$ cat config.mk
export PLATFORM = asap7
export DESIGN_NAME = mem_arbiter_n
export DESIGN_NICKNAME = d
export VERILOG_FILES = /design/src/rtl/mem_arbiter_n.sv
export SDC_FILE = /design/constraint.sdc
export NUM_CORES = 1
export LEC_CHECK = 0
export BUFFER_PORTS_ARGS = -buffer_cell BUFx2_ASAP7_75t_R
export CAP_MARGIN = 20
export CORE_UTILIZATION = 35
export CORNER = TC
export DETAILED_ROUTE_END_ITERATION = 8
export GPL_TIMING_DRIVEN = 0
export SLEW_MARGIN = 15
export SYNTH_ARGS = -nofsm -noshare
export SYNTH_HDL_FRONTEND = slang
export SYNTH_SLANG_ARGS = --single-unit
$ cat constraint.sdc
# times in ps, capacitances in fF
create_clock -name clk -period 855 [get_ports clk]
set_clock_uncertainty 20 [all_clocks]
set_input_delay 128.25 -clock clk [delete_from_list [all_inputs] [get_ports clk]]
set_output_delay 128.25 -clock clk [all_outputs]
set_load 5 [all_outputs]
$ cat src/rtl/mem_arbiter_n.sv
// N-channel arbiter merging latched per-channel requests onto one single-beat memory bus.
// Fixed-priority (lowest index) or round-robin grant; one transaction outstanding at a time.
module mem_arbiter_n #(
    parameter int NCH = 2,
    parameter int RR  = 0,
    parameter int CW  = $clog2(NCH)
) (
    input  logic              clk,
    input  logic              rst,
    input  logic [NCH-1:0]    ch_valid,
    input  logic [NCH-1:0]    ch_instr,
    input  logic [NCH*32-1:0] ch_addr,
    input  logic [NCH*32-1:0] ch_wdata,
    input  logic [NCH*4-1:0]  ch_wstrb,
    output logic [NCH-1:0]    ch_ready,
    output logic [31:0]       ch_rdata,
    output logic              memory_valid,
    output logic              memory_instr,
    output logic [31:0]       memory_addr,
    output logic [31:0]       memory_wdata,
    output logic [3:0]        memory_wstrb,
    input  logic [31:0]       memory_rdata,
    input  logic              memory_ready,
    output logic [CW-1:0]     memory_chan
);

    // Handshake: a channel pulses ch_valid for one cycle and is answered later by a one-cycle
    // ch_ready; the bus side holds memory_valid with a stable payload until memory_ready.
    localparam logic [0:0] S_IDLE = 1'b0;
    localparam logic [0:0] S_BUSY = 1'b1;

    logic [0:0]     state;
    logic [NCH-1:0] pend;
    logic [NCH-1:0] slot_instr;
    logic [31:0]    slot_addr  [NCH];
    logic [31:0]    slot_wdata [NCH];
    logic [3:0]     slot_wstrb [NCH];
    logic [CW-1:0]  ptr;
    logic [CW-1:0]  win;
    logic           win_found;
    logic           grant;

    // Winner selection works only on registered pend bits, so a same-cycle valid is not seen.
    always_comb begin
        win       = '0;
        win_found = 1'b0;
        if (RR == 0) begin
            for (int i = NCH - 1; i >= 0; i--) begin
                if (pend[i]) win = CW'(i);
            end
        end else begin
            for (int k = 1; k <= NCH; k++) begin
                if (!win_found && pend[(int'(ptr) + k) % NCH]) begin
                    win       = CW'((int'(ptr) + k) % NCH);
                    win_found = 1'b1;
                end
            end
        end
    end

    assign grant = (|pend) && ((state == S_IDLE) || memory_ready);

    // Slot write beats slot clear, so a request landing on its own grant edge stays queued.
    always_ff @(posedge clk or posedge rst) begin
        if (rst) begin
            pend       <= '0;
            slot_instr <= '0;
            for (int i = 0; i < NCH; i++) begin
                slot_addr[i]  <= '0;
                slot_wdata[i] <= '0;
                slot_wstrb[i] <= '0;
            end
        end else begin
            for (int i = 0; i < NCH; i++) begin
                if (ch_valid[i]) begin
                    pend[i]       <= 1'b1;
                    slot_instr[i] <= ch_instr[i];
                    slot_addr[i]  <= ch_addr[32*i +: 32];
                    slot_wdata[i] <= ch_wdata[32*i +: 32];
                    slot_wstrb[i] <= ch_wstrb[4*i +: 4];
                end else if (grant && (win == CW'(i))) begin
                    pend[i] <= 1'b0;
                end
            end
        end
    end

    always_ff @(posedge clk or posedge rst) begin
        if (rst) begin
            state        <= S_IDLE;
            ch_ready     <= '0;
            ch_rdata     <= '0;
            memory_valid <= 1'b0;
            memory_instr <= 1'b0;
            memory_addr  <= '0;
            memory_wdata <= '0;
            memory_wstrb <= '0;
            memory_chan  <= '0;
            ptr          <= '0;
        end else begin
            ch_ready <= '0;
            if ((state == S_BUSY) && memory_ready) begin
                ch_ready[memory_chan] <= 1'b1;
                ch_rdata              <= memory_rdata;
            end
            if (grant) begin
                state        <= S_BUSY;
                memory_valid <= 1'b1;
                memory_instr <= slot_instr[win];
                memory_addr  <= slot_addr[win];
                memory_wdata <= slot_wdata[win];
                memory_wstrb <= slot_wstrb[win];
                memory_chan  <= win;
                ptr          <= win;
            end else if ((state == S_BUSY) && memory_ready) begin
                state        <= S_IDLE;
                memory_valid <= 1'b0;
            end
        end
    end

endmodule

---- Word-level counts from Yosys, hierarchy flattened ----
Index checks and enable logic that the tools add are counted.
cells by class
  order comparisons ....................... 4
  multiplexer cells ....................... 22
  bitwise gates (word level) .............. 3
  reductions and logical operators ........ 10
operators by type and width
  cell                  count
  $mux W32              6
  $mux W4               3
  $mux W1               11
  $reduce_bool A2 Y1    3
  $logic_and A1 B1 Y1   5
  $lt A1 B2 Y1 const B  2
  $ge A2 B2 Y1 const B  1
  $mux W2               1
  $not A1 Y1            2
  $not A1 Y2            1
  $reduce_or A2 Y1      1
  $demux W1 S1          1
  $ge A1 B1 Y1 const B  1
  $logic_or A1 B1 Y1    1
storage, ports and cells
  bits in registers ....................... 245
  input port bits ......................... 175
  output and inout bits ................... 105
  word-level logic and storage cells ...... 57

---- Depth between registers and ports, before layout ----
Gate-level depths: netlist of the first run.
  word-level depth ........................ 6
  mapped depth ............................ 7

---- Worst setup path before layout of the first run ----
No wires, ideal clock.
  kind .................................... input -> register
  start ................................... input memory_ready
  end ..................................... register memory_addr[31]
  setup time .............................. 21.5 ps
  arrival ................................. 255.4 ps
  required time ........................... 813.5 ps
  setup slack ............................. 558.1 ps
  cell stages on the path ................. 6
  path through ............................ OR2x2 -> BUFx6f -> NAND2x2 -> BUFx6f -> BUFx6f -> AO32x2
on the way
  longest elaborated chain between the ends .. 2
ends and longest elaborated chain
  element                 RTL line  text
  start: declaration      23        input logic memory_ready,
  $logic_or A1 B1 Y1      61        assign grant = (|pend) && ((state == S_IDLE) || memory_ready);
  $logic_and A1 B1 Y1     61
  end signal: assignment  110       memory_addr <= slot_addr[win];
  end: declaration        19        output logic [31:0] memory_addr,
Every way passes these cells.
A chain may end at the register's enable or synchronous reset.

---- Final worst setup path of the first run ----
  start ................................... register memory_valid
  end ..................................... output memory_valid
RTL lines
  element                   RTL line  text
  start: declaration        17        output logic memory_valid,
  start signal: assignment  93        memory_valid <= 1'b0;
  start signal: assignment  108       memory_valid <= 1'b1;
  start signal: assignment  117       memory_valid <= 1'b0;
No word-level cell between the ends.

==> results of run 1 <==
[per-stage QoR]
step / util (%) / instances
global placement: 42.79 / 1813
global route: 44.40 / 1842
floorplan: - / 1375
CTS: 44.40 / 1842
finish: 44.40 / 1842
detailed placement: 43.24 / 1818
[metal layers]
layer  GRT usage, %  part of all wire [%]  up-vias
M1                -                     -     4399
M2            19.76                    39     6436
M3            16.24                    46      682
M4            2.959                    11      145
M5            2.007                   3.9        0
M6                0                     0        0
M7                0                     0        -
[cells in the mapped netlist, drive strengths merged]
cell type  number  area share (%)
OAI21           1           0.071
DFFASRHQN     245              56
TIEHI           1           0.027
NOR2            1           0.053
AO32           69             5.0
INV           247             6.6
BUF            78             3.7
AO21            2            0.11
OA21          240              15
NAND2         210              11
OR2             2            0.11
AND3            2            0.11
OR3            32             1.7
AND2            1           0.053
[power breakdown]
part / total [mW] / internal [mW] / switching, mW / leakage [nW]
logic: 0.210 / 0.0879 / 0.122 / 79.7
registers: 0.347 / 0.331 / 0.0160 / 45.2
clock network: 0.244 / 0.127 / 0.117 / 8.19
[worst max path at each step]
stage	to	slack [ps]	cells past startpoint
finish	memory_valid	484	3
global route	memory_valid	472	3
CTS	memory_valid	481	3
detailed placement	memory_wstrb[2]	495	7
global placement	slot_wdata[41]	-182	2
floorplan	ch_rdata[0]	31	1
[cell families (layout without fill, tap and decap cells)]
| group | count (synthesis) | count (layout) |
|---|---|---|
| and+or+nand+nor | 248 | 248 |
| buffers and inverters | 325 | 632 |
| other | 1 | 245 |
| DFF | 245 | 245 |
| AOI/OAI and AO/OA | 312 | 312 |
[critical path: stages (launching register included)]
cell and delay, ps:
DFFASRHQNx1 60, BUFx6f 26, INVx1 19, BUFx2 33
[sequential cells by signal, indices dropped and copies added, names as in the netlist]
name,count
slot_addr,64
slot_wdata,64
ch_rdata,32
memory_addr,32
memory_wdata,32
slot_wstrb,8
memory_wstrb,4
ch_ready,2
pend,2
slot_instr,2
memory_chan,1
memory_instr,1
memory_valid,1
[layout make-up]
class | instances | area share [%]
plain buffers | 78 | 2.899
flip-flops and latches | 245 | 44.72
repair buffers | 283 | 10.76
clock inverters | 3 | 0.1193
inverters | 247 | 5.223
well taps | 160 | 2.247
tie cells | 245 | 5.160
multi-input cells | 560 | 26.38
clock buffers | 21 | 2.492
[cell usage in the layout (no fill, tap or decap), drive strengths merged]
master,instances
AND3,2
OR2,2
NOR2,1
DFFASRHQN,245
OAI21,1
AO32,69
BUF,382
AO21,2
AND2,1
OR3,32
TIEHI,245
INV,250
NAND2,210
OA21,240
==> key figures, run 1 <==
Synthesis
  • Combinational family with the most area after synthesis: compound AO/OA/AOI/OAI gates
  • Seq/Total Area, Yosys: between 50% and 60%
  • XOR/XNOR share of the synthesized area: 0%
  • Mapped cell area: 164.5 um^2
  • Syn. warnings: 1
  • Synthesized area per cell: between 0.1 and 0.15 um^2
  • Compound-gate portion of the synthesized area: between 20% and 30%
  • Simple-gate share of the synthesized area: between 10% and 20%
  • Adder-cell share of the synthesized area: 0%
  • Post-Syn Instances: ~1100
  • Synth Register Bits: about 250
  • Synth cell types: 18

Layout
  • Share of layout cells above drive strength 1: around two fifths
  • Area grow syn2layout: 26.22%
  • Footprint of the multi-input gates: approximately 55 um^2
  • Final instance area: 207.7 um^2
  • Antenna Cells: 0
  • Nets@finish: around 1900
  • Reg area: around 93 um^2
  • Fill count: 2433

Worst setup path
  • Worst r2r dst: memory_wdata[2]
  • Crit Path Class: reg -> out
  • Reg2Reg Setup Slack: about 560 ps
  • Critical Path End Type: output port
  • Reg-to-reg startpoint: memory_valid
  • WP data required: slightly above 700 ps
  • CP Max Fanout: 8
  • Timing startpoint of the critical path: memory_valid
  • R2R cell count: 7
  • Worst setup SP type: flop
  • Critical Path AT: 223 ps

Clock network
  • CTS sink count: ~250
  • Total CTS buffers: 15
  • CTS tree: done
  • CTS max path bufs: 3
  • Post-CTS sizing: 0
  • CTS root buf: BUFx8
  • Clock Pin Slew Worst Setup and Hold Paths: around 18 ps
  • Hold buffers post-CTS: 0
  • H-tree depth: 1
  • Clock latency on the worst-skew pair: between 80 and 90 ps
  • Setup bufs post-CTS: 0

Detailed routing
  • Antenna viol nets, final: 0
  • Vias after detailed routing: about 12000
  • Drt drc: 0
  • WL/cell: ~2.1 um
  • DRT iter0 DRCs: 169
  • Total routed wirelength: between 3000 and 4000 um
  • Vias/cell: 6.331
  • Wl on M2: around 1500 um
  • Pre-Repair DR Iteration Count: 4
  • M3 wire length: between 1500 and 2000 um
  • M4 wire length: between 400 and 500 um

Placed design
  • Post-DP HPWL: 3039 um
  • Placed Instance Area: 202.3 um^2
  • RePlAce Congestion: between 0.5 and 0.6
  • Worst slack at placement: 495.1 ps
  • Port-buffer cells: approximately 280

Die
  • Die area: 560.8 um^2
  • # IOs: 280
  • Core footprint: 467.7 um^2
  • Die Height: approximately 24 um
  • Starting density of the core: around a third
  • Die W: 23.68 um
  • Rows: 80

STA
  • Fmax: 2693 MHz
  • Final worst slack: ~480 ps
  • Least-Margin Pin Slew: 118.9 ps
  • Final hold violation count: 0
  • Setup_tns: 0 ps
  • Fin Hold WS: about 46 ps
  • RSZ-0062 raised after global routing: false
  • # setup viols final: 0
  • Final Critical Period: about 370 ps
  • Worst rel slew slack: 62.86%
  • Slew Viols, Final: 0
  • Final period utilization: a little over two fifths

Run
  • Maxcap violations: 0

Min path
  • Hold path start: ch_wstrb[5]
  • Worst Hold Path Cells: 2
  • Worst hold path type: in -> reg
  • Sink of the worst hold path: slot_wstrb[1]

Pwr
  • Tot Pwr: between 800 and 900 uW
  • Lkg Pwr: about 130 nW
  • Peak supply drop: roughly 0.0020 V
  • Pwr dens: 3861 nW/um^2

Global route
  • Largest net degree at the start of global routing: 48
  • GRT Total Usage: between 8 and 9%
  • Global-route wire length before repair: around 6000 um
  • Grt total ovfl: 0
  • Vias in the first global route: ~11000

Outcome
  • Status: completed
Power figures use the tool's default switching activity.
==> run 2: changes to the inputs <==
==> constraint.sdc (replaced) <==
# times in ps, capacitances in fF
create_clock -name clk -period 305 [get_ports clk]
set_clock_uncertainty 20 [all_clocks]
set_input_delay 45.75 -clock clk [delete_from_list [all_inputs] [get_ports clk]]
set_output_delay 45.75 -clock clk [all_outputs]
set_load 5 [all_outputs]
==> key figures, run 2 (same netlist as run 1, synthesis figures left out) <==
Detailed routing
  • Vias after detailed routing: 13710 (+18%)
  • Pre-Repair DR Iteration Count: 5 (+1)
  • Antenna viol nets, final: 0 (unchanged)
  • WL/cell: 1.875 um (-12%)
  • Total routed wirelength: 4290 um (+9.0%)
  • DRT iter0 DRCs: 293 (+73%)
  • Drt drc: 0 (unchanged)
  • Vias/cell: 5.992 (-5.4%)

Clock network
  • CTS sink count: 245 (unchanged)
  • CTS max path bufs: 3 (unchanged)
  • Clock Pin Slew Worst Setup and Hold Paths: 19 ps (about the same)
  • Total CTS buffers: 15 (unchanged)
  • CTS tree: done
  • CTS root buf: BUFx8
  • Clock latency on the worst-skew pair: 86 ps (+3 ps)
  • H-tree depth: 1 (unchanged)

STA
  • Least-Margin Pin Slew: 205.2 ps (+86.33 ps)
  • Slew Viols, Final: 0 (unchanged)
  • Final period utilization: roughly 95%
  • Final hold violation count: 0 (unchanged)
  • Fmax: ~3400 MHz
  • Final Critical Period: around 290 ps
  • Worst rel slew slack: 35.88% (-27 points)
  • # setup viols final: 0 (unchanged)
  • RSZ-0062 raised after global routing: false
  • Final worst slack: 14.96 ps (-468.7 ps)

Pwr
  • Cell-internal power: 1.613 mW (+200%)
  • P_sw: 763.0 uW (+200%)
  • Tot Pwr: 2.376 mW (+200%)
  • Switching portion of total power: 32.12% (+0.29 points)
  • Pwr dens: 9909 nW/um^2 (+160%)
  • Peak supply drop: 0.006227 V (+220%)
  • Sequential power share: 41.0% (-2.3 points)
  • Logic pwr share: 29.3% (+3.1 points)
  • Clock Power Share: 29.7% (-0.8 points)
  • Lkg Pwr: 163.5 nW (+23%)

Worst setup path
  • Timing startpoint of the critical path: memory_valid
  • WP buf/inv: 4 (+1)
  • Reg-to-reg startpoint: memory_valid
  • Crit Path Class: reg -> reg
  • Critical Path End Type: flop
  • Reg2Reg Setup Slack: 15 ps (-548 ps)
  • Total stage count of the critical path: 7 (+4)
  • Critical path endpoint: memory_wdata[2]
  • Slowest CP cell: DFFASRHQNx1
  • Most used cell, CP: BUFx6f
  • WP data required: 349 ps (-358 ps)
  • Critical Path AT: 334 ps (+111 ps)
  • Worst setup SP type: flop
  • Worst r2r dst: memory_wdata[2]
  • Top Family by Delay on Critical Path: buffers and inverters
  • CP Max Fanout: 10 (+2)
  • Crit-path max cell delay: 60 ps (about the same)
  • R2R cell count: 7 (unchanged)
  • Worst-path cell chain: BUFx6f -> OR2x2 -> BUFx6f -> NAND2x2 -> BUFx6f -> BUFx6f -> AO32x2

Placed design
  • RePlAce Congestion: 0.5464 (+0.98%)
  • Worst slack at placement: 18.87 ps (-476.2 ps)
  • Post-DP HPWL: 3020 um (-0.63%)
  • Port-buffer cells: 278 (unchanged)
  • Placed Instance Area: 201.6 um^2 (-0.35%)

Die
  • Rows: 80 (unchanged)
  • # IOs: 280 (unchanged)
  • Starting density of the core: 35.18% (unchanged)
  • Die W: 23.68 um (unchanged)
  • Die Height: 23.68 um (unchanged)
  • Die area: 560.8 um^2 (unchanged)
  • Core footprint: 467.7 um^2 (unchanged)

Global route
  • GR peak layer: M2
  • M2 Usage GRT: 20.79% (+1.0 points)
  • Vias in the first global route: 12930 (+18%)
  • Grt total ovfl: 0 (unchanged)
  • Global-route wire length before repair: 6577 um (+9.5%)
  • GRT Total Usage: 8.992% (+0.66 points)
  • GR Layer Usage M3: 18.57% (+2.3 points)
  • Largest net degree at the start of global routing: 84 (+75%)
  • M4 GRT Util: 2.634% (-0.32 points)

Layout
  • Reg area: 92.87 um^2 (unchanged)
  • Antenna Cells: 0 (unchanged)
  • Share of layout cells above drive strength 1: 51.08% (+13 points)
  • Footprint of the multi-input gates: 54.79 um^2 (unchanged)
  • Final core utilization: 51.26% (+6.9 points)
  • Final instance area: 239.8 um^2 (+15%)
  • Regs by FF count: slot_addr x64, slot_wdata x64
  • Nets@finish: 2294 (+24%)
  • Most frequent cells in the layout: BUFx2 (796), INVx1 (246), DFFASRHQNx1 (245), TIEHIx1 (245), OA21x2 (240)
  • Area grow syn2layout: 45.72%
  • Fill count: 2460 (+1.1%)
  • Commonest non-fill, non-tap cell in the layout: BUFx2

Outcome
  • Status: completed

Min path
  • Worst hold path type: in -> reg

Run
  • Maxcap violations: 0 (unchanged)
## run 2: cell count changes in the layout (fill, tap and decap cells not counted), sizes merged
cell / previous run / this run
BUF: 382 / 824
INV: 250 / 254
## run 2: final cells by class
class / count / area share [%]
Timing Repair Buffer: 727 / 22.56
Buffer: 78 / 2.512
Tap cell: 160 / 1.946
Clock buffer: 19 / 2.098
Sequential cell: 245 / 38.74
Inverter: 247 / 4.549
Multi-Input combinational cell: 560 / 22.85
Clock inverter: 7 / 0.2737
Tie cell: 245 / 4.470
## run 2: timing repair
item	CTS	global route
hold buffers	369	77
resized for setup	0	0
endpoints found under the hold margin	337	43
setup buffers	0	0
## run 2: per-layer routing
metal,up-vias,share of wire (%),wire (um)
M1,5289,-,-
M2,7486,38,1615
M3,796,49,2086
M4,139,10,448
M5,0,3.3,140
M6,0,0,0
M7,-,0,0
## run 2: worst min-delay path by stage
stage                           from               end  slack [ps]  cells past startpoint
floorplan               memory_ready       ch_ready[0]          29                      1
global placement    memory_wdata[18]  memory_wdata[18]          48                      2
detailed placement               rst      ch_rdata[20]          36                      2
CTS                     ch_wdata[19]    slot_wdata[51]         -30                      4
global route        memory_rdata[30]      ch_rdata[30]        0.07                      4
finish                  memory_ready           pend[0]           3                      4
## run 2: worst min-delay path, delay by kind of cell
| family | cells | cell delay [ps] |
|---|---|---|
| buf+inv | 2 | 36 |
| compound gates | 1 | 23 |
| simple gates | 1 | 18 |
## run 2: metrics by stage
stage	cells	hold slack [ps]	setup TNS, ps
after floorplan	1375	28.79	0
after global placement	1813	47.74	-17385
after detailed placement	1816	36.30	0
after CTS	2211	-29.72	0
after global routing	2288	0.07071	0
final	2288	2.996	0
## run 2: power by group through the flow
stage                     combinational [mW]  clock, mW  sequential, mW
after detailed placement               0.588          0           0.993
after global placement                 0.579          0           0.997
after CTS                              0.679      0.717           0.975
final                                  0.696      0.705           0.975
after floorplan                        0.427          0           0.991
after global routing                   0.729      0.743           0.979
==> run 3: changes to the inputs <==
--- a/config.mk
+++ b/config.mk
@@ -11,6 +11,7 @@
 export CORNER = TC
 export DETAILED_ROUTE_END_ITERATION = 8
 export GPL_TIMING_DRIVEN = 0
+export HOLD_SLACK_MARGIN = 10.0
 export SLEW_MARGIN = 15
 export SYNTH_ARGS = -nofsm -noshare
 export SYNTH_HDL_FRONTEND = slang
==> key figures, run 3 (same netlist as run 1, synthesis figures left out) <==
Clock network
  • Clock Pin Slew Worst Setup and Hold Paths: 16 ps (-2 ps)
  • CTS max path bufs: 3 (unchanged)
  • Total CTS buffers: 15 (unchanged)
  • Setup bufs post-CTS: 0 (unchanged)
  • Hold buffers post-CTS: 372 (+0.81%)
  • CTS sink count: 245 (unchanged)
  • CTS tree: done
  • CTS root buf: BUFx8
  • Clock latency on the worst-skew pair: 85 ps (about the same)
  • H-tree depth: 1 (unchanged)
  • Post-CTS sizing: 0 (unchanged)

Detailed routing
  • Pre-Repair DR Iteration Count: 4 (-1)
  • Vias/cell: 5.929 (-1.1%)
  • WL/cell: 1.848 um (-1.5%)
  • Total routed wirelength: 4460 um (+4.0%)
  • Wl on M2: 1635 um (+1.2%)
  • Antenna viol nets, final: 0 (unchanged)
  • DRT iter0 DRCs: 295 (+0.68%)
  • M3 wire length: 2213 um (+6.1%)
  • Drt drc: 0 (unchanged)
  • Vias after detailed routing: 14310 (+4.4%)
  • M4 wire length: 465 um (+3.8%)

Placed design
  • Port-buffer cells: 278 (unchanged)
  • Placed cell count: 1816 (unchanged)
  • RePlAce Congestion: 0.5464 (unchanged)
  • Worst slack at placement: 18.87 ps (unchanged)
  • Placed Instance Area: 201.6 um^2 (unchanged)
  • Post-DP HPWL: 3020 um (unchanged)

Die
  • Rows: 80 (unchanged)
  • Core footprint: 467.7 um^2 (unchanged)
  • Die area: 560.8 um^2 (unchanged)
  • Die Height: 23.68 um (unchanged)
  • # IOs: 280 (unchanged)
  • Die W: 23.68 um (unchanged)
  • Starting density of the core: 35.18% (unchanged)

Global route
  • Global-route wire length before repair: 6561 um (-0.24%)
  • M2 Usage GRT: 20.86% (+0.064 points)
  • Largest net degree at the start of global routing: 84 (unchanged)
  • Grt total ovfl: 0 (unchanged)
  • Vias in the first global route: 12870 (-0.43%)
  • GRT Total Usage: 8.983% (about the same)
  • GR Layer Usage M3: 18.60% (+0.026 points)
  • M4 GRT Util: 2.489% (-0.15 points)
  • GR peak layer: M2

Layout
  • Most frequent cells in the layout: BUFx2 (922), INVx1 (246), DFFASRHQNx1 (245), TIEHIx1 (245), OA21x2 (240)
  • Area grow syn2layout: 51.30%
  • Nets@finish: 2420 (+5.5%)
  • Share of layout cells above drive strength 1: 53.82% (+2.7 points)
  • Commonest non-fill, non-tap cell in the layout: BUFx2
  • Final instance area: 248.9 um^2 (+3.8%)
  • Regs by FF count: slot_addr x64, slot_wdata x64
  • Antenna Cells: 0 (unchanged)
  • Final non-filler cell total: 2414 (+5.5%)
  • Fill count: 2374 (-3.5%)

STA
  • Fmax: 3460 MHz (+0.35%)
  • Final Critical Period: 289.0 ps (-1.013 ps)
  • Worst rel slew slack: 28.02% (-7.9 points)
  • Final period utilization: 94.76% (-0.33 points)
  • # setup viols final: 0 (unchanged)
  • RSZ-0062 raised after global routing: false
  • Least-Margin Pin Slew: 230.3 ps (+25.14 ps)
  • Final hold violation count: 0 (unchanged)
  • Final worst slack: 15.97 ps (+1.013 ps)
  • Slew Viols, Final: 0 (unchanged)

Worst setup path
  • CP Max Fanout: 8 (-2)
  • Crit Path Class: reg -> out
  • Timing startpoint of the critical path: memory_valid
  • WP data required: 239 ps (-110 ps)
  • Critical Path AT: 223 ps (-111 ps)
  • Reg2Reg Setup Slack: 17 ps (+2 ps)
  • Worst setup SP type: flop
  • Critical Path End Type: output port
  • Reg-to-reg startpoint: memory_valid

Pwr
  • Pwr dens: 9682 nW/um^2 (-2.3%)
  • Switching portion of total power: 32.12% (about the same)
  • Cell-internal power: 1.636 mW (+1.4%)
  • Logic pwr share: 30.2% (+0.9 points)
  • Peak supply drop: 0.006251 V (+0.38%)
  • Lkg Pwr: 172.2 nW (+5.3%)
  • P_sw: 774.1 uW (+1.5%)
  • Tot Pwr: 2.410 mW (+1.5%)
  • Sequential power share: 40.4% (-0.6 points)
  • Clock Power Share: 29.3% (-0.4 points)

Min path
  • Hold path start: ch_addr[33]
  • Worst hold path type: in -> reg

Outcome
  • Status: completed

Run
  • Maxcap violations: 0 (unchanged)
[run 3: power groups by stage]
stage / combinational (mW) / clock [mW] / sequential [mW]
finish: 0.729 / 0.706 / 0.975
global route: 0.762 / 0.743 / 0.979
CTS: 0.681 / 0.717 / 0.975
detailed placement: 0.588 / 0 / 0.993
global placement: 0.579 / 0 / 0.997
floorplan: 0.427 / 0 / 0.991
[run 3: area by class of cell]
| class | instances | area (um^2) | area share (%) |
|---|---|---|---|
| multi-input cells | 560 | 54.79 | 22.01 |
| clock inverters | 7 | 0.6561 | 0.2636 |
| well taps | 160 | 4.666 | 1.874 |
| clock buffers | 19 | 5.030 | 2.021 |
| tie cells | 245 | 10.72 | 4.305 |
| repair buffers | 853 | 63.28 | 25.42 |
| inverters | 247 | 10.91 | 4.381 |
| flip-flops and latches | 245 | 92.87 | 37.31 |
| plain buffers | 78 | 6.022 | 2.419 |
[run 3: through the flow]
stage | setup TNS [ps] | utilization, % | hold slack, ps
floorplan | 0 | - | 28.79
global route | 0 | 53.22 | 10.12
detailed placement | 0 | 43.09 | 36.30
CTS | 0 | 50.11 | -31.04
global placement | -17385 | 42.80 | 47.74
finish | 0 | 53.22 | 13.15
[run 3: path summary, 6_finish.rpt]
path                                          to  cells past startpoint
worst max-delay path                memory_valid                      3
worst min-delay path                slot_addr[1]                      5
worst max register to register   memory_wdata[2]                      7
worst min register to register  memory_wdata[19]                      2
max in group asynchronous          slot_wstrb[5]                      8
min in group asynchronous           ch_rdata[20]                      6
[run 3: critical path, stage by stage, from the launching register on]
cell and delay, ps:
DFFASRHQNx1 60, BUFx6f 25, INVx1 18, BUFx2 33
[run 3: metal layers]
| layer | vias up | share of wire [%] |
|---|---|---|
| M3 | 839 | 50 |
| M4 | 147 | 10 |
| M1 | 5541 | - |
| M6 | 0 | 0 |
| M5 | 0 | 3.3 |
| M2 | 7786 | 37 |
| M7 | - | 0 |
